--- config.mk ---
export PLATFORM = ihp-sg13g2
export DESIGN_NAME = count_run_arbiter
export DESIGN_NICKNAME = d
export VERILOG_FILES = /design/src/rtl/count_run_arbiter.sv
export SDC_FILE = /design/constraint.sdc
export NUM_CORES = 1
export LEC_CHECK = 0
export ABC_AREA = 1
export BUFFER_PORTS_ARGS = -buffer_cell sg13g2_buf_4
export CORE_MARGIN = 22
export CORE_UTILIZATION = 45
export CTS_CLUSTER_DIAMETER = 50
export DETAILED_ROUTE_END_ITERATION = 8
export PLACE_DENSITY = 0.71
export SLEW_MARGIN = 20
export SYNTH_ARGS = -nofsm -noshare
export SYNTH_HDL_FRONTEND = slang
export SYNTH_SLANG_ARGS = --single-unit
--- constraint.sdc ---
create_clock -name CLOCK -period 2.1 [get_ports CLOCK]
set_input_delay 0.105 -clock CLOCK [delete_from_list [all_inputs] [get_ports CLOCK]]
set_output_delay 0.105 -clock CLOCK [all_outputs]
set_load 0.03 [all_outputs]
--- src/rtl/count_run_arbiter.sv ---
// Round-robin owner of a shared loadable up-counter: loads a start value, lets it
// count to a stop value, then pulses DONE for the owner (ERR set if the watchdog fired).
module count_run_arbiter #(
  parameter int WIDTH   = 8,
  parameter int TIMEOUT = 2**WIDTH + 1
) (
  input  logic             CLOCK,
  input  logic             RESET,
  input  logic             REQ0,
  input  logic [WIDTH-1:0] START0,
  input  logic [WIDTH-1:0] STOP0,
  input  logic             REQ1,
  input  logic [WIDTH-1:0] START1,
  input  logic [WIDTH-1:0] STOP1,
  input  logic [WIDTH-1:0] COUNT,
  output logic             CTR_LOAD,
  output logic             CTR_ENABLE,
  output logic [WIDTH-1:0] CTR_DATA,
  output logic             GNT0,
  output logic             GNT1,
  output logic             DONE0,
  output logic             DONE1,
  output logic             ERR,
  output logic             BUSY
);

  localparam int TW = $clog2(TIMEOUT + 1);

  typedef enum logic [1:0] {IDLE, LOAD, RUN, DONE} state_t;

  // Handshake: REQx is a level sampled only in IDLE; GNTx stays high from the
  // load cycle through the DONE pulse, and inputs are ignored while granted.
  state_t           state;
  logic             owner;
  logic             last;
  logic [WIDTH-1:0] stop_q;
  logic [TW-1:0]    timer;
  logic             pick;
  logic             match;
  logic             expired;

  // With both requesting, the one that did not win last time gets the counter.
  assign pick    = REQ1 && (!REQ0 || !last);
  assign match   = (COUNT == stop_q);
  assign expired = (timer == TW'(TIMEOUT - 1)) && !match;

  assign CTR_ENABLE = (state == RUN) && !match && !expired;

  always_ff @(posedge CLOCK) begin
    if (RESET) begin
      state    <= IDLE;
      owner    <= 1'b0;
      last     <= 1'b1;
      stop_q   <= '0;
      timer    <= '0;
      CTR_LOAD <= 1'b0;
      CTR_DATA <= '0;
      GNT0     <= 1'b0;
      GNT1     <= 1'b0;
      DONE0    <= 1'b0;
      DONE1    <= 1'b0;
      ERR      <= 1'b0;
      BUSY     <= 1'b0;
    end else begin
      case (state)
        IDLE: begin
          if (REQ0 || REQ1) begin
            owner    <= pick;
            last     <= pick;
            CTR_DATA <= pick ? START1 : START0;
            stop_q   <= pick ? STOP1 : STOP0;
            CTR_LOAD <= 1'b1;
            GNT0     <= !pick;
            GNT1     <= pick;
            BUSY     <= 1'b1;
            state    <= LOAD;
          end
        end
        LOAD: begin
          CTR_LOAD <= 1'b0;
          timer    <= '0;
          state    <= RUN;
        end
        RUN: begin
          if (match || expired) begin
            ERR   <= expired;
            DONE0 <= !owner;
            DONE1 <= owner;
            state <= DONE;
          end else begin
            timer <= timer + TW'(1);
          end
        end
        DONE: begin
          DONE0 <= 1'b0;
          DONE1 <= 1'b0;
          ERR   <= 1'b0;
          GNT0  <= 1'b0;
          GNT1  <= 1'b0;
          BUSY  <= 1'b0;
          timer <= '0;
          state <= IDLE;
        end
        default: state <= IDLE;
      endcase
    end
  end

endmodule

==> results of run 1 <==
-- area by class of cell --
class / count / area share (%)
clock inverters: 4 / 0.469
repair buffers: 71 / 20.3
multi-input cells: 150 / 31.1
clock buffers: 9 / 2.81
tie cells: 36 / 5.63
inverters: 14 / 1.76
flip-flops and latches: 36 / 38.0
-- sequential cells by signal, indices dropped and copies added (netlist names) --
| signal | flops |
|---|---|
| GNT0 | 1 |
| CTR_DATA | 8 |
| stop_q | 8 |
| owner | 1 |
| BUSY | 1 |
| ERR | 1 |
| last | 1 |
| DONE1 | 1 |
| DONE0 | 1 |
| timer | 9 |
| GNT1 | 1 |
| CTR_LOAD | 1 |
| state | 2 |
-- worst max-delay path, cell delays in order, from the launching register on --
cell	delay, ns
sg13g2_dfrbpq_1	0.24
sg13g2_nor2_2	0.08
sg13g2_o21ai_1	0.14
sg13g2_buf_1	0.16
sg13g2_nor2b_2	0.08
sg13g2_buf_1	0.19
sg13g2_a221oi_1	0.11
sg13g2_nor2_1	0.07
-- cells by family (layout without fill, tap and decap cells) --
| logic type | count (synthesis) | in the layout |
|---|---|---|
| AO/OA/AOI/OAI | 45 | 45 |
| XOR/XNOR | 8 | 8 |
| buffers and inverters | 21 | 98 |
| flip-flops | 36 | 36 |
| other | 1 | 36 |
| AND/OR/NAND/NOR | 97 | 97 |
-- power by group --
group	switching [W]	internal, W
Sequential	0.0000286	0.00101
Combinational	0.000159	0.000133
Clock	0.000162	0.000163
Total	0.000349	0.00130
-- placed cells by master, fill, tap and decap left out, types with 2 or more instances in the layout --
cell type / instances
sg13g2_nor3_1: 2
sg13g2_xnor2_1: 8
sg13g2_a221oi_1: 7
sg13g2_nor2b_2: 3
sg13g2_buf_4: 68
sg13g2_nor2b_1: 7
sg13g2_nor2_1: 15
sg13g2_o21ai_1: 3
sg13g2_and2_1: 2
sg13g2_nand3_1: 12
sg13g2_a21oi_2: 3
sg13g2_tiehi: 36
sg13g2_a21oi_1: 21
sg13g2_buf_1: 12
sg13g2_nand2_2: 6
sg13g2_nand2_1: 36
sg13g2_nor2_2: 10
sg13g2_inv_2: 3
sg13g2_dfrbpq_1: 36
sg13g2_inv_1: 15
sg13g2_a22oi_1: 10
-- layer usage --
metal,vias to the layer above,global-route usage (%)
Metal4,0,0
Metal3,10,9.21
Metal5,-,0
Metal1,912,-
Metal2,703,14.4
-- stage by stage --
stage                     cell area, µm²  util (%)  hold WS (ns)  total power (W)  setup slack, ns
after global placement              4490      62.9         0.260          0.00134            0.907
after detailed placement            4490      62.9         0.260          0.00134            0.913
final                               4640      65.0        0.0224          0.00165            0.902
after global routing                4640      65.0       0.00192          0.00173            0.755
after CTS                           4640      65.0        0.0171          0.00167            0.882
after floorplan                     3610         -         0.219          0.00121             1.15
-- final timing paths --
kind / startpoint / to / cells after the start
max reg2reg: state[0] / CTR_DATA[4] / 7
min: RESET / DONE1 / 2
max: state[0] / CTR_DATA[4] / 7
min reg2reg: timer[2] / timer[2] / 2
==> results.md, run 1 <==
- The run finished with clean final reports.
- Clock-pin slew was measured on the worst setup and hold paths at 0.04 ns.
- For this run, the number of Yosys warnings is 1.
- At the later pin of the worst-skew pair, clock insertion delay measures 0.23 ns.
- The floorplan core area is 7150 µm².
- The number of setup buffers added after CTS is 0.
- Including well taps, the total number of placed cells is 307.
- The max-fanout violation count came to 0.
- The fraction of layout cells with a size suffix above 1 is 29.4%.
- The first global-routing pass estimated 10800 µm of wire.
- Routability-driven placement finished with a final weighted congestion of 0.548.
- Sequential cells were found to cover 52.6% of the synthesized design area.
- The initial antenna violation count came to 0.
- The number of buffers inserted during clock tree synthesis is 9.
- In the finished design, the share of the clock period the worst path needs comes to 57.0%.
- After detailed routing, no signal wire sits above Metal4.
- The die is 130 µm tall.
- The die covers 17000 µm².
- The width of the die is 130 µm.
- The number of inserted filler cells in the final layout is 382.
- The number of antenna repair diodes is 0.
- After floorplanning, the core was divided into 22 placement rows.
- For this design, the sink count on the clock tree is 36.
- Entering global routing, the biggest net connects 9 pins.
- The combined area of all synthesized cells is 3350 µm².
- The setup violation total in the final timing report is 0.
- The final antenna-violating net count is 0.
- Setup repair after global routing left no endpoint under its margin.
- The register bit count reported by yosys is 36.
- Gates resized during post-CTS repair numbered 0.
- STA puts the critical path data arrival time at 1.30 ns.
- After detailed routing, the number of remaining DRC violations is 0.
- After legalization and detailed placement, the total HPWL measured 5640 µm.
- The share of synthesized area in the top cell type comes to 52.6%.
- During tapcell insertion the tool placed 0 well taps.
- The share of the synthesized area in compound gates (AO/OA/AOI/OAI) is 14.4%.
- By area, the combinational part of the netlist is dominated by simple AND/OR/NAND/NOR gates.
- The post-detailed-route wirelength per cell is 21.4 µm.
- The data required time of the critical path is 2.20 ns.
- The post-synthesis simple-gate area fraction is 25.1%.
- The biggest area consumer among synthesized cells is sg13g2_dfrbpq_1.
- The time the final worst path needs with I/O delays and setup is 1.20 ns.
- Summed over all failing endpoints, the final setup total negative slack is 0 ns.
- The mean number of vias per cell is 5.08.
- Setup slack on the worst reg-to-reg path comes out at 0.90 ns.
- During placement, the flow inserted port buffers numbering 59.
- The number of nets in the finished design is 362.
- The count of mapped cells out of synthesis is 208.
- Based on the critical path, the design can be clocked at up to 835 MHz.
- The setup path with the least slack is of type register to register.
- The portion of netlist area occupied by mux cells is 0%.
- The XOR/XNOR share of the synthesized area is 3.46%.
- The leakage power total is 181 nW.
- In this run the clock root is driven by a sg13g2_buf_4.
- The total grt overflow is 0.
- The prevailing post-synth register cell is sg13g2_dfrbpq_1.
- The routed layout has 1625 vias.
- In this run the tightest slew margin relative to its limit is 90.5%.
- The CTS tree is done.
- VDD sags by at most 0.00265 V.
- The cts-stage hold buffer count is 0.
- The Metal4 routed wirelength is 73 µm.
- Across the run, the number of max-cap violations was 0.
- The classification of the worst-slack hold path is input port to register.
- The total routing usage reported by global routing is 5.75%.
- In this run the worst path has a maximum fanout of 8.
- For this design the ratio of total power to cell area is 356 nW/µm².
- Compared with the post-synthesis result, the final layout area differs by 38.5%.
- The number of top-level pins is 60.
- Wire segments on Metal3 add up to 3140 µm in the final route.
- After detailed routing, the total wire length is 6860 µm.
- Counting along the longest clock path gives a buffer depth of 2.
- The transition time at the pin with the least slew margin is 0.238 ns.
- The number of max-slew violations in the final report is 0.
- The via count of the first global-routing pass was 1757.
- The initial standard-cell utilization of the core is 47.0%.
- The worst clock skew is 0.00385 ns.
- After synthesis, the cell types taking the most area are sg13g2_dfrbpq_1, sg13g2_nand2_1, sg13g2_a21oi_1.
- Averaged over all synthesized cells, the footprint is 16.1 µm².
- The count of placed standard cells in the final layout, fillers left out is 320.
- STA classifies the critical path startpoint as a register.
- The multi-input gate area in the final layout is 1440 µm².
- By count the netlist is led by sg13g2_dfrbpq_1, sg13g2_nand2_1, sg13g2_a21oi_1, sg13g2_nor2_1, sg13g2_nand3_1.
- After synthesis, the netlist uses 27 different library cells.
- The first TritonRoute pass finished after 4 iterations.
- STA classifies the critical path endpoint as a register.
- The number of endpoints with negative hold slack in the final report was 0.
- Across the whole layout, storage elements account for 1760 µm².
- The count of routing violations after the opening detailed-route iteration is 56.
- The routed length on Metal2 is 3650 µm.
- The number of levels in the clock H-tree is 3.
Power figures use the tool's default switching activity.
==> run 2: changes to the inputs <==
- PLACE_DENSITY: 0.71 -> 0.74
- clock period: 2.1 -> 1 ns (I/O delays scaled with it)
==> run 2 against run 1 <==
  * Flip-flop and latch count unchanged
  * Clock power rose by 110%
  * Die area stayed put
  * The run now ends with setup timing unresolved
  * Critical path depth grew 3
  * Sequential share of layout area is 3.4 points lower
  * Critical path type unchanged
  * Critical endpoint is now timer[3]
  * Sequential power up 110%
  * Largest cell class unchanged
  * Combinational power rose to 2.5 times the previous value
==> results.md, run 2 (synthesized netlist as in run 1, its figures left out) <==
- The flip-flop count of the largest register, all copies and words added came to 9 (unchanged).
- The top fanout value on the critical path is 5 (-3).
- The post-detailed-route DRC marker count is 0 (unchanged).
- The Metal4 routed wirelength is 283 µm (+290%).
- The worst vdd rail ir drop was 0.0150 V (+460%).
- The share of the core filled with cells is 72.1% (+7.1 points).
- The floorplan core area is 7150 µm² (unchanged).
- The most common cell after layout, fill and taps aside is sg13g2_buf_4.
- The library cell appearing most often on the critical path is sg13g2_nand2_2.
- The fraction of layout cells with a size suffix above 1 is 35.4% (+6.1 points).
- The count of vias placed by the detailed router is 1833 (+13%).
- The flow ran to the end, but the final reports show violations.
- Traced cell by cell, the critical path runs through xnor2_1, nand2_1, nor2_2, nand2_2, buf_1, nand2_2, nand2_2, buf_2, a21oi_2, and2_1.
- The data arrival time of the critical path is 1.19 ns (-0.11 ns).
- TritonCTS built the clock tree.
- The transition time at the pin with the least slew margin is 0.228 ns (-0.00917 ns).
- The detailed-placement wirelength estimate came to 6110 µm (+8.4%).
- The number of top-level pins is 60 (unchanged).
- The critical path's largest stage delay is 0.20 ns (-0.04 ns).
- The final antenna-violating net count is 0 (unchanged).
- The critical path is of the register to register type.
- The initial standard-cell utilization of the core is 47.0% (unchanged).
- The root cell of the clock tree is sg13g2_buf_4.
- The mean number of vias per cell is 5.04 (-0.84%).
- The wire length after detailed routing is 7890 µm (+15%).
- The via count of the first global-routing pass is 1983 (+13%).
- The initial antenna violation count came to 0 (unchanged).
- The placer's final routability congestion estimate is 0.555 (+1.1%).
- The largest registers in the layout are timer: 9 flops, CTR_DATA: 8 flops, stop_q: 8 flops.
- The time the final worst path needs with I/O delays and setup was 1.08 ns (-0.120 ns).
- Setup repair after global routing could not meet its margin everywhere.
- The routed wire length on Metal3 was 3310 µm (+5.6%).
- The total number of tap cells is 0 (unchanged).
- The placement row count is 22 (unchanged).
- The number of sinks on the clock net is 36 (unchanged).
- The worst-skew pair later-pin latency is 0.22 ns (about the same).
- The total die area came to 17000 µm² (unchanged).
- The data required time of the critical path is 1.11 ns (-1.09 ns).
- The pin count of the biggest net entering global routing is 9 (unchanged).
- The number of endpoints with negative hold slack in the final report came to 0 (unchanged).
- The slack of the critical path is -0.0777 ns (-0.980 ns).
- The total routing usage reported by global routing is 6.66% (+0.91 points).
- The number of inserted filler cells in the final layout is 338 (-12%).
- The vertical extent of the die came to 130 µm (unchanged).
- The count of routing violations after the opening detailed-route iteration is 97 (+73%).
- The routed length on Metal2 is 4260 µm (+17%).
- The maximum count of clock buffers along a single path came to 2 (unchanged).
- The first-pass GRT wire length is 12500 µm (+15%).
- The leakage power total is 162 nW (-10%).
- The tightest slew margin relative to the limit is 90.9% (+0.37 points).
- The signed area change from the synthesized netlist to the final layout is 53.6%.
- The library cells used most frequently in the layout, excluding fill and tap cells, are sg13g2_buf_4, sg13g2_buf_1, sg13g2_tiehi, sg13g2_nand2_1, sg13g2_dfrbpq_1.
- The max-fanout violation count is 0 (unchanged).
- The checks that failed: setup timing.
- The number of antenna repair diodes was 0 (unchanged).
- The setup violation total in the final timing report is 14 (+14).
- The maximum clock rate is 928 MHz (+11%).
- The largest register by flop count is timer.
- The number of max-slew violations in the final report is 0 (unchanged).
- STA classifies the critical path endpoint as a register.
- The number of max-cap violations is 0 (unchanged).
- The post-detailed-route wirelength per cell is 21.7 µm (+1.0%).
- The total grt overflow is 0 (unchanged).
- The fraction of the cycle the final worst path needs is 108% (+51 points).
- The overall power after layout is 0.00359 W (+120%).
- The cell with the largest stage delay on the worst path is sg13g2_dfrbpq_2.
- The width of the die is 130 µm (unchanged).
- The number of buffers inserted during clock tree synthesis is 9 (unchanged).
- The total iterations of the first detailed-routing run is 4 (unchanged).
- The areal power density over the cells is 697 nW/µm² (+96%).
- The clock-pin slew of the registers on the worst-case setup and hold paths is 0.04 ns (about the same).
- The number of buffer cells added on primary ports is 59 (unchanged).
- The highest metal layer carrying signal wires in the routed design is Metal5.
- The number of nets in the finished design is 406 (+12%).
- The worst clock skew came to 0.00437 ns (+0.000524 ns).
- The nature of the critical path startpoint is a register.
- The min-delay analysis places its worst path in the category input port to register.
- The number of levels in the clock H-tree came to 3 (unchanged).
[run 2: final timing paths]
| path | slack [ns] | startpoint | end | depth (start not counted) |
|---|---|---|---|---|
| max | -0.08 | stop_q[3] | timer[3] | 10 |
| min reg2reg | 0.31 | BUSY | BUSY | 2 |
| max reg2reg | -0.08 | stop_q[3] | timer[3] | 10 |
| min | 0.01 | START0[6] | CTR_DATA[6] | 3 |
[run 2: routing by layer]
metal | GRT usage, % | vias up
Metal1 | - | 1004
Metal2 | 17.1 | 775
Metal3 | 10.4 | 52
Metal4 | 0 | 2
Metal5 | 0 | -
[run 2: timing repair]
action,4_1_cts,5_1_grt
gates cloned,0,0
setup buffers,14,5
endpoints found under the setup margin,7,14
hold buffers,8,0
pin swaps,15,8
hold endpoints to repair,10,0
gates resized for setup,13,16
[run 2: critical path: cells and delay by family (launching register included)]
family / cells / cell delay (ns)
xor gates and xnor gates: 1 / 0.09
and+or+nand+nor: 6 / 0.42
AOI/OAI and AO/OA: 1 / 0.06
buffers and inverters: 2 / 0.19
DFF: 1 / 0.20
[run 2: cell type report]
type / count / area (µm²) / area share, %
inverters: 14 / 83.5 / 1.62
clock inverters: 4 / 21.8 / 0.423
flip-flops and latches: 36 / 1780 / 34.6
multi-input cells: 150 / 1500 / 29.0
clock buffers: 9 / 131 / 2.54
tie cells: 36 / 261 / 5.07
repair buffers: 115 / 1380 / 26.7
[run 2: per-stage QoR]
step	hold WS (ns)	setup TNS (ns)	cell area (µm²)	std cells	setup WS, ns
final	0.0134	-0.616	5150	364	-0.0777
after detailed placement	0.218	-0.0959	4650	325	-0.0218
after floorplan	0.164	0	3610	243	0.0468
after global routing	0.00412	-1.94	5150	364	-0.176
after global placement	0.218	-0.00485	4650	325	-0.00485
after CTS	0.00234	-0.160	5070	360	-0.0748
[run 2: power by group]
part,total [W],internal (W),switching (W)
combinational,0.000741,0.000363,0.000378
clock,0.000673,0.000341,0.000332
sequential,0.00218,0.00213,0.0000539
total,0.00359,0.00283,0.000764
==> run 3: changes to the inputs <==
- ABC_AREA: 1 -> 0
==> run 3 against run 2 <==
  * The run still ends with setup timing unresolved
  * Area after synthesis is 1.2% higher
  * Flip-flop and latch count stayed put
  * Highest routed layer is now Metal4
  * Utilization is 0.74 points higher
  * Count of clock-buffer cells in the layout stayed put
==> results.md, run 3 <==
- The net switching share of the total power came to 22.3% (+1.0 points).
- The total grt overflow was 0 (unchanged).
- The count of routing violations after the opening detailed-route iteration was 71 (-27%).
- The final reports fail on setup timing.
- The library cell used most frequently in the layout, excluding fill and tap cells, is sg13g2_buf_4.
- The top fanout value on the critical path came to 2 (-3).
- In the layout the commonest cells are sg13g2_buf_4, sg13g2_tiehi, sg13g2_buf_1, sg13g2_dfrbpq_1, sg13g2_a21oi_1.
- The post-detailed-route DRC marker count is 0 (unchanged).
- The worst setup path is launched from a register.
- The number of max-cap violations is 0 (unchanged).
- The power share of the sequential group is 58.5% (-2.1 points).
- The number of buffer cells added on primary ports is 59 (unchanged).
- The placement row count was 22 (unchanged).
- The total number of tap cells is 0 (unchanged).
- The transition time at the pin with the least slew margin is 0.220 ns (-0.00863 ns).
- The maximum clock rate is 826 MHz (-11%).
- Clock tree synthesis selected as its root buffer the cell sg13g2_buf_4.
- The data arrival time of the critical path is 1.16 ns (-0.03 ns).
- The min-delay analysis places its worst path in the category input port to register.
- The maximum count of clock buffers along a single path was 2 (unchanged).
- The run finished, with violations left.
- The signed area change from the synthesized netlist to the final layout is 54.1%.
- STA classifies the critical path endpoint as an output port.
- The minimum hold slack is 0.00846 ns (-0.00498 ns).
- The cell-internal power is 0.00293 W (+3.4%).
- The first-pass GRT wire length is 12000 µm (-4.0%).
- The number of endpoints with negative hold slack in the final report came to 0 (unchanged).
- The number of top-level pins is 60 (unchanged).
- The fraction of layout cells with a size suffix above 1 is 26.5% (-8.9 points).
- The cell with the largest stage delay on the worst path is sg13g2_nor4_2.
- The total iterations of the first detailed-routing run was 4 (unchanged).
- The areal power density over the cells is 719 nW/µm² (+3.2%).
- The signal on the critical path passes through xor2_1, nor4_2, a221oi_1, buf_2, and2_1, buf_8.
- The pin count of the biggest net entering global routing is 9 (unchanged).
- The initial antenna violation count is 0 (unchanged).
- The time the final worst path needs with I/O delays and setup came to 1.21 ns (+0.133 ns).
- The total routing usage reported by global routing was 6.37% (-0.29 points).
- After synthesis, the cell types taking the most area are sg13g2_dfrbpq_1, sg13g2_a21oi_1, sg13g2_nand2_1.
- The initial standard-cell utilization of the core is 47.3% (+0.32 points).
- The slack of the critical path is -0.211 ns (-0.133 ns).
- The tightest slew margin relative to the limit was 91.2% (+0.34 points).
- The number of levels in the clock H-tree was 3 (unchanged).
- The placer's final routability congestion estimate is 0.525 (-5.4%).
- The switching component of the power was 0.000839 W (+9.9%).
- The most common cell in the synthesized netlist is sg13g2_dfrbpq_1.
- The detailed-placement wirelength estimate is 6000 µm (-1.8%).
- The prevailing post-synth register cell is sg13g2_dfrbpq_1.
- The wire length after detailed routing is 7760 µm (-1.5%).
- The post-detailed-route wirelength per cell is 21.7 µm (+0.10%).
- The synthesized area per cell is 17.0 µm² (+5.3%).
- The mean number of vias per cell is 5.08 (+0.79%).
- The pre-CTS setup slack is -0.122 ns (-0.101 ns).
- The combined area of all synthesized cells was 3400 µm² (+1.2%).
- The max-fanout violation count is 0 (unchanged).
- Setup repair after global routing could not meet its margin everywhere.
- The number of warnings printed during yosys synthesis is 1 (unchanged).
- The count of vias placed by the detailed router was 1817 (-0.87%).
- The count of different cell masters after synthesis is 29 (+7.4%).
- The number of nets in the finished design is 400 (-1.5%).
- The total die area came to 17100 µm² (+0.82%).
- The largest register by flop count is timer.
- The data required time of the critical path is 0.95 ns (-0.16 ns).
- The register-to-register setup slack is -0.20 ns (-0.12 ns).
- The number of max-slew violations in the final report was 0 (unchanged).
- In the final layout, the registers with the most flip-flops are timer: 9 flops, CTR_DATA: 8 flops, stop_q: 8 flops.
- The worst vdd rail ir drop is 0.00648 V (-57%).
- The worst clock skew is 0.00671 ns (+0.00234 ns).
- The vertical extent of the die came to 131 µm (+0.41%).
- The register bit count reported by yosys is 36 (unchanged).
- The number of buffers inserted during clock tree synthesis came to 9 (unchanged).
- The number of sinks on the clock net is 36 (unchanged).
- The via count of the first global-routing pass is 1887 (-4.8%).
- The count of mapped cells out of synthesis is 200 (-3.8%).
- The final antenna-violating net count is 0 (unchanged).
- The flip-flop count of the largest register, all copies and words added is 9 (unchanged).
- The clock-pin slew of the registers on the worst-case setup and hold paths is 0.04 ns (about the same).
- The worst-skew pair later-pin latency is 0.23 ns (about the same).
- The CTS tree is done.
- Sorting the synthesized cells by how often they occur yields sg13g2_dfrbpq_1, sg13g2_a21oi_1, sg13g2_nand2_1, sg13g2_a22oi_1, sg13g2_inv_1.
- The fraction of the cycle the final worst path needs came to 121% (+13 points).
- The floorplan core area is 7190 µm² (+0.56%).
- The part of the power in the clock network came to 18.5% (-0.2 points).
- The critical path's largest stage delay came to 0.22 ns (+0.02 ns).
- The part of the power in combinational logic is 23.0% (+2.4 points).
- The portion of the post-synthesis area used by sequential elements came to 51.9% (-0.64 points).
- The leakage power total is 160 nW (-0.85%).
- The top-area cell type share of the netlist area came to 51.9% (-0.64 points).
- The width of the die is 131 µm (+0.41%).
- The biggest area contributor in the post-synthesis netlist is sg13g2_dfrbpq_1.
- The number of antenna repair diodes is 0 (unchanged).
- The category of the critical setup timing path is register to output port.
- The setup violation total in the final timing report is 14 (unchanged).
run 3: metrics by stage:
step                      setup TNS [ns]  total power (W)  instances  area [µm²]  utilization [%]
after floorplan                 -0.00644          0.00266        235        3660                -
after global placement            -0.731          0.00294        321        4660             64.9
after detailed placement           -1.20          0.00296        321        4660             64.9
after CTS                          -1.97          0.00373        355        5140             71.5
after global routing               -3.05          0.00392        358        5230             72.9
final                              -2.08          0.00377        358        5230             72.9
run 3: per-layer routing:
layer,vias to the layer above,routed length [µm],track usage [%]
Metal1,1006,-,-
Metal4,0,218,0
Metal5,-,0,0
Metal3,28,3110,8.96
Metal2,783,4440,17.6
run 3: power groups by stage:
| stage | sequential (W) | combinational (W) | clock (W) |
|---|---|---|---|
| global route | 0.00221 | 0.000941 | 0.000768 |
| global placement | 0.00221 | 0.000731 | 0 |
| CTS | 0.00220 | 0.000814 | 0.000715 |
| finish | 0.00220 | 0.000867 | 0.000698 |
| floorplan | 0.00226 | 0.000393 | 0 |
| detailed placement | 0.00222 | 0.000746 | 0 |
run 3: repair_timing:
action                                  CTS  global route
cloned                                    0             0
hold endpoints to repair                 16             0
pin swaps                                 6             7
resized for setup                         6            16
endpoints found under the setup margin   18            33
setup buffers                             5             4
hold buffers                             16             0
run 3: final timing paths:
path,startpoint,endpoint,cells past startpoint
setup / recovery,stop_q[4],CTR_ENABLE,6
hold / removal,STOP1[4],stop_q[4],3
setup reg to reg,stop_q[4],timer[8],7
hold reg to reg,BUSY,BUSY,2
run 3: critical path: cells and delay by family (launching register included):
family / cells / cell delay [ns]
flops: 1 / 0.19
simple gates: 2 / 0.31
buf+inv: 2 / 0.19
compound gates: 1 / 0.14
xor+xnor: 1 / 0.10
run 3: kinds of logic (layout without fill, tap and decap cells):
family	after synthesis	after routing	synth area share [%]
xor+xnor	10	10	4.27
flops	36	36	51.9
mux	2	2	1.07
compound gates	61	61	18.3
other cells	1	36	0.214
simple gates	64	64	17.2
buf+inv	26	149	7.00
run 3: layout make-up:
cell class / count / area (µm²)
timing repair buffer: 123 / 1550
clock buffer: 9 / 131
clock inverter: 4 / 21.8
fill: 344 / 1950
multi-input combinational: 137 / 1430
tie: 36 / 261
inverter: 13 / 70.8
sequential: 36 / 1770
